$ cat config.mk
export PLATFORM = asap7
export DESIGN_NAME = logic_unit_pipe
export DESIGN_NICKNAME = d
export VERILOG_FILES = /design/src/rtl/logic_unit_pipe.sv
export SDC_FILE = /design/constraint.sdc
export NUM_CORES = 1
export LEC_CHECK = 0
export CORE_MARGIN = 1
export CORE_UTILIZATION = 64
export CORNER = WC
export DETAILED_ROUTE_END_ITERATION = 10
export DONT_BUFFER_PORTS = 1
export GPL_ROUTABILITY_DRIVEN = 0
export GPL_TIMING_DRIVEN = 0
export PLACE_DENSITY = 0.82
export REMOVE_ABC_BUFFERS = 1
export SLEW_MARGIN = 5
export SYNTH_ARGS = -nofsm -noshare
export SYNTH_HDL_FRONTEND = slang
export SYNTH_SLANG_ARGS = --single-unit
$ cat constraint.sdc
# times in ps, capacitances in fF
create_clock -name clk -period 605 [get_ports clk]
set_input_delay 60.5 -clock clk [delete_from_list [all_inputs] [get_ports clk]]
set_output_delay 60.5 -clock clk [all_outputs]
set_load 2 [all_outputs]
$ cat src/rtl/logic_unit_pipe.sv
// Two-stage pipelined 8-op bitwise logic unit with valid/ready handshake and flush.
// Optional statistics counters (op_count, stall_count) enabled by defining LOGIC_UNIT_STATS_EN.
module logic_unit_pipe #(
  parameter int WIDTH  = 32,
  parameter int FUNC_W = 3
) (
  input  logic              clk,
  input  logic              rst_n,
  input  logic              in_valid,
  output logic              in_ready,
  input  logic [WIDTH-1:0]  first_op,
  input  logic [WIDTH-1:0]  second_op,
  input  logic [FUNC_W-1:0] log_func,
  output logic              out_valid,
  input  logic              out_ready,
  output logic [WIDTH-1:0]  logic_o_data,
  output logic              zero_o,
  input  logic              flush
`ifdef LOGIC_UNIT_STATS_EN
  ,
  output logic [31:0]       op_count,
  output logic [15:0]       stall_count
`endif
);

  // Codes 000-011 keep the legacy 2-bit logic function encodings.
  function automatic logic [WIDTH-1:0] logic_op(input logic [WIDTH-1:0] a,
                                                input logic [WIDTH-1:0] b,
                                                input logic [FUNC_W-1:0] f);
    logic [WIDTH-1:0] r;
    case (f)
      3'b000:  r = a & b;
      3'b001:  r = a | b;
      3'b010:  r = ~(a | b);
      3'b011:  r = a ^ b;
      3'b100:  r = ~(a & b);
      3'b101:  r = ~(a ^ b);
      3'b110:  r = a & ~b;
      default: r = a;
    endcase
    return r;
  endfunction

  logic [WIDTH-1:0]  a_p1, b_p1;
  logic [FUNC_W-1:0] func_p1;
  logic              vld_p1;
  logic [WIDTH-1:0]  res_p2;
  logic              zero_p2;
  logic              vld_p2;
  logic              adv_p1, adv_p2;
  logic [WIDTH-1:0]  res_p1;

  assign adv_p2   = !vld_p2 || out_ready;
  assign adv_p1   = !vld_p1 || adv_p2;
  assign in_ready = adv_p1;
  assign res_p1   = logic_op(a_p1, b_p1, func_p1);

  // Stage 1: operand/opcode capture
  always_ff @(posedge clk or negedge rst_n) begin
    if (!rst_n) begin
      vld_p1  <= 1'b0;
      a_p1    <= '0;
      b_p1    <= '0;
      func_p1 <= '0;
    end else begin
      if (flush)       vld_p1 <= 1'b0;
      else if (adv_p1) vld_p1 <= in_valid;
      if (adv_p1 && in_valid) begin
        a_p1    <= first_op;
        b_p1    <= second_op;
        func_p1 <= log_func;
      end
    end
  end

  // Stage 2: result and zero flag, held while the consumer stalls
  always_ff @(posedge clk or negedge rst_n) begin
    if (!rst_n) begin
      vld_p2  <= 1'b0;
      res_p2  <= '0;
      zero_p2 <= 1'b0;
    end else begin
      if (flush)       vld_p2 <= 1'b0;
      else if (adv_p2) vld_p2 <= vld_p1;
      if (adv_p2 && vld_p1) begin
        res_p2  <= res_p1;
        zero_p2 <= (res_p1 == '0);
      end
    end
  end

  assign out_valid    = vld_p2;
  assign logic_o_data = res_p2;
  assign zero_o       = zero_p2;

`ifdef LOGIC_UNIT_STATS_EN
  function automatic logic [15:0] sat_inc16(input logic [15:0] c);
    return (c == 16'hFFFF) ? c : c + 16'd1;
  endfunction

  // Counters survive flush; only rst_n clears them.
  always_ff @(posedge clk or negedge rst_n) begin
    if (!rst_n) begin
      op_count    <= 32'd0;
      stall_count <= 16'd0;
    end else begin
      if (out_valid && out_ready)  op_count    <= op_count + 32'd1;
      if (out_valid && !out_ready) stall_count <= sat_inc16(stall_count);
    end
  end
`endif

endmodule

Word level (Yosys, flattened, before mapping)
Index checks and enable logic that the tools add are counted.

operators by class
  multiplexer cells = 5
  bitwise logic cells = 8
  equality and inequality tests = 6
  reductions and logical operators = 10

operators by type and width
  operator              count
  $pmux W32 S7          1
  $not A32 Y32          4
  $and A32 B32 Y32      2
  $logic_not A32 Y1     1
  $or A32 B32 Y32       1
  $xor A32 B32 Y32      1
  $eq A3 B3 Y1 const B  3
  $eq A3 B2 Y1 const B  2
  $mux W1               4
  $reduce_bool A2 Y1    2
  $eq A3 B1 Y1 const B  1
  $logic_not A3 Y1      1
  $logic_and A1 B1 Y1   2
  $logic_not A1 Y1      2
  $logic_or A1 B1 Y1    2

word-level totals
  flip-flop bits (word level) = 102
  logic and storage cells = 36
  output and inout port bits = 35
  input bits = 72

Logic depth before layout (Yosys ltp)
  word-level depth = 5
  depth in mapped cells = 10
  gate-level depth less buffers = 7

Worst setup path after synthesis
Ideal clock, no wire load.

  path kind = flip-flop to flip-flop
  start point = register func_p1[0]
  end point = register zero_p2 (netlist: zero_o)
  data required time = 572.0 ps
  buffers on the path = 2
  cell stages (with the launch flop) = 10
  arrival time = 484.2 ps
  library setup time = 33.0 ps
  setup slack = 87.9 ps
  period minus slack after synthesis = 517.1 ps
  cell sequence = DFFASRHQNx1 BUFx6f XOR2x2 AO32x1 AO221x1 AND4x1 AND4x1 AND4x1 AO32x1 BUFx3

on the way
  cells in the longest elaborated chain, start to end = 3
  elaborated cells on any way between the ends = 9
  classes of those cells = eq/ne (6); mux (1); reduce/logical (2)

RTL lines
  what                                        line  RTL
  from (decl)                                 45    logic [FUNC_W-1:0] func_p1;
  from (signal assigned)                      71    func_p1 <= log_func;
  $eq A3 B3 Y1, or another cell as far along  31    case (f)
  $pmux W32 S7 (*)                            31
  $logic_not A32 Y1 (*)                       87    zero_p2 <= (res_p1 == '0);
  to (signal assigned)                        87
  to (decl)                                   48    logic zero_p2;

Every way passes the cells marked *; elsewhere a longest branch is shown, timed or not.
A chain may end at the register's enable or synchronous reset.

Worst setup path after layout
  start point = register func_p1[2]
  end point = register zero_p2 (netlist: zero_o)

Same word-level chain as after synthesis.

==> flow_results.org <==
** Detailed routing
- Drt via density :: 7.10
- DR DRC count :: 0
- Average routed wire per standard cell :: 2.01 um
- Vias after detailed routing :: 7790
- In this run the remaining antenna-violating nets after routing total 0.
- Before antenna repair, the detailed router went through 4 iterations.
- Final wirelength :: 2.21 mm
- Detailed router's first-iteration violation count :: 197

** Global route
- Vias in the first global route :: 7440
- GRT Total Usage :: 0.129
- Congestion Overflow GR :: 0
- The first global-routing pass estimated 3.54 mm of wire.
- Entering global routing, the biggest net connects 103 pins.

** Synth
- In the post-synthesis netlist, the biggest area contributors are DFFASRHQNx1_ASAP7_75t_R 39%, AO21x1_ASAP7_75t_R 12%, NOR2x1_ASAP7_75t_R 9.1%.
- Top-area cell type share of the netlist area :: 0.385
- Each instance of the synthesized netlist takes up on average 0.131 um^2.
- Post-Synthesis Cells :: 765
- Warnings from Yosys :: 1
- Among all cell types in the netlist, the one instantiated most often is AO21x1_ASAP7_75t_R.
- The largest total area in the synthesized netlist belongs to DFFASRHQNx1_ASAP7_75t_R.
- List of most frequent post-synthesis cells :: 143 x AO21x1_ASAP7_75t_R, 104 x NOR2x1_ASAP7_75t_R, 102 x DFFASRHQNx1_ASAP7_75t_R, 95 x INVx1_ASAP7_75t_R, 57 x AND3x1_ASAP7_75t_R
- Sequential cell area fraction in the yosys report :: 0.385
- Area of the mapped netlist :: 100 um^2
- In the synthesized netlist the dominant register cell turns out to be DFFASRHQNx1_ASAP7_75t_R.
- Async set or reset register ratio after synthesis :: 1.00
- Count of distinct cell types in the synthesized netlist :: 31
- Total of flip-flops plus latches after synthesis :: 102

** STA
- Derived from the worst setup path, the maximum achievable clock frequency is 1680 MHz.
- The max-slew violation total from the final report was 0.
- Worst-case headroom to the max-slew limit :: 0.215
- Setup total negative slack :: 0 ps
- The final hold violation count came to 0.
- For the final database, setup skew stands at 8.66 ps.
- For the pin with the worst max-slew slack, the measured transition is 251 ps.
- Final setup vio count :: 0
- Dividing the final minimum period by the clock period gives 0.985.
- Setup repair after global routing left no endpoint under its margin.
- Min Clock Period, post-route :: 596 ps

** Layout
- The number of antenna diodes in the final layout is 0.
- # nets final :: 1072
- Fill cell instance count of the final layout :: 664
- Measured on the finished design, the core utilization comes to 0.779.
- In the final layout, the share of cells above drive strength 1 is 0.310.
- Post-synthesis to final-layout area growth :: 20.2%

** Floorplan
- Die Ht :: 14.5 um
- The die is 14.5 um wide.
- The floorplan step defined a die boundary enclosing 211 um^2.
- In this run the standard cell core region covers 155 um^2.
- Initial Utilization :: 0.648
- 107 I/O pins were placed.
- In this run the core area contains 46 standard-cell rows.

** Clock network
- Clock tree synthesis inserted a total of 9 buffers.
- Clock Tree Buf Depth :: 2
- Clock-pin slew on the worst setup and hold paths :: 42 ps
- H-tree levels :: 3
- Number of clock sinks :: 102
- The cell sitting at the root of the clock tree is a BUFx4_ASAP7_75t_R.
- Clock latency on the worst-skew pair :: 100 ps
- TritonCTS built the clock tree.

** Power and ir drop
- The analysis attributes to cell leakage a power of 1150 nW.
- IR analysis of the VDD net gives a maximum drop of 0.00174 V.
- Power spread over the standard cell area amounts to 3820 nW/um^2.

** Worst setup path
- Category of the critical setup timing path :: flop to flop
- Cell with the largest stage delay on the worst path :: DFFASRHQNx1_ASAP7_75t_R
- By instance count, the cell type seen most on the critical path is BUFx6f_ASAP7_75t_R.
- Maximum net fanout on the critical path :: 27
- Req. time, crit path :: 675 ps
- Data on the critical path arrives at its endpoint at 667 ps.
- Endpoint kind of the worst setup timing path :: flop
- Delay of the slowest critical-path stage :: 108 ps
- Largest delay contributor family on the critical path :: simple AND/OR/NAND/NOR gates
- WP buf/inv :: 4
- Worst path cell trace :: BUFx3, BUFx6f, BUFx6f, BUFx6f, AND2x6, AO21x1, AO221x1, AND4x1, AND5x1, AO32x1
- STA classifies the critical path startpoint as a flop.

** Placed design
- Sum of net half-perimeters after detailed placement :: 1.42 mm
- Number of port buffers :: 0

** Status
- Outcome :: completed

** Flow run
- Max-cap violations in this run came to 0.

** Hold path
- The tightest min-delay check is of the primary input to asynchronous set/reset pin type.
==> registers in the layout, indices dropped and copies added (netlist names) <==
name,count
a_p1,32
b_p1,32
func_p1,3
logic_o_data,32
out_valid,1
vld_p1,1
zero_o,1
==> where the power goes <==
part	internal (mW)	switching [mW]
Combinational	0.108	0.0949
Sequential	0.157	0.0214
Clock	0.0269	0.0521
Total	0.292	0.168
==> routing by layer <==
layer,vias up,wire length [um],track usage
M4,76,254,0.0355
M6,0,0,0
M2,4212,704,0.267
M1,2933,-,-
M3,569,1170,0.289
M7,-,0,0
M5,0,81,0.0350
==> cells by family after synthesis <==
| group | Yosys count | share of synthesized area |
|---|---|---|
| AO/OA/AOI/OAI | 229 | 0.232 |
| XOR/XNOR | 59 | 0.0942 |
| buffers and inverters | 158 | 0.0967 |
| flip-flops | 102 | 0.385 |
| other | 1 | 0.000436 |
| AND/OR/NAND/NOR | 216 | 0.191 |
==> what timing repair did <==
| action | CTS | global route |
|---|---|---|
| endpoints found under the hold margin | 171 | 0 |
| pin swaps | 12 | 1 |
| hold buffers | 142 | 0 |
| setup buffers | 12 | 1 |
| gates cloned | 2 | 0 |
| endpoints found under the setup margin | 2 | 1 |
==> metrics by stage <==
step | setup slack, ps | hold WS (ps) | power [mW] | cells | instance area (um^2)
floorplan | -352 | 32.3 | 0.334 | 804 | 99.3
global placement | -574 | 35.3 | 0.351 | 896 | 102
detailed placement | -116 | 34.9 | 0.357 | 926 | 107
CTS | 4.65 | 6.50 | 0.459 | 1097 | 121
global route | 0.724 | 0.807 | 0.477 | 1097 | 121
finish | 8.89 | 0.336 | 0.461 | 1097 | 121
==> final timing paths <==
check,from,end,slack [ps],depth (start not counted)
max in group asynchronous,rst_n,b_p1[31],513,2
min in group clk,second_op[4],b_p1[4],10,3
worst max-delay path,func_p1[2],zero_o,9,10
worst max register to register,func_p1[2],zero_o,9,10
worst min-delay path,rst_n,b_p1[11],0.3,2
worst min register to register,logic_o_data[30],logic_o_data[30],85,1
==> placed cells by master, fill, tap and decap left out, types with 19 or more instances in the layout <==
cell type,n
AND3x1_ASAP7_75t_R,57
AO21x1_ASAP7_75t_R,143
AO32x1_ASAP7_75t_R,31
BUFx2_ASAP7_75t_R,153
DFFASRHQNx1_ASAP7_75t_R,102
INVx1_ASAP7_75t_R,94
NOR2x1_ASAP7_75t_R,104
OA21x2_ASAP7_75t_R,19
TIEHIx1_ASAP7_75t_R,102
XNOR2x2_ASAP7_75t_R,30
XOR2x2_ASAP7_75t_R,29
==> cell type report <==
cell class	count	area, um^2	share of cell area
clock inverters	5	0.423	0.00350
clock buffers	11	1.06	0.00882
inverters	96	4.24	0.0352
tie cells	102	4.46	0.0370
multi-input cells	505	52.2	0.433
repair buffers	184	16.9	0.140
flip-flops and latches	102	38.7	0.320
well taps	92	2.68	0.0222
==> worst register-to-register path, delay by kind of cell, from the launching register on <==
family	cells	stage delay, ps
AOI/OAI and AO/OA	3	129
buffers and inverters	4	155
DFF	1	108
and+or+nand+nor	3	178
No activity file was read; power rests on OpenSTA's default activity.
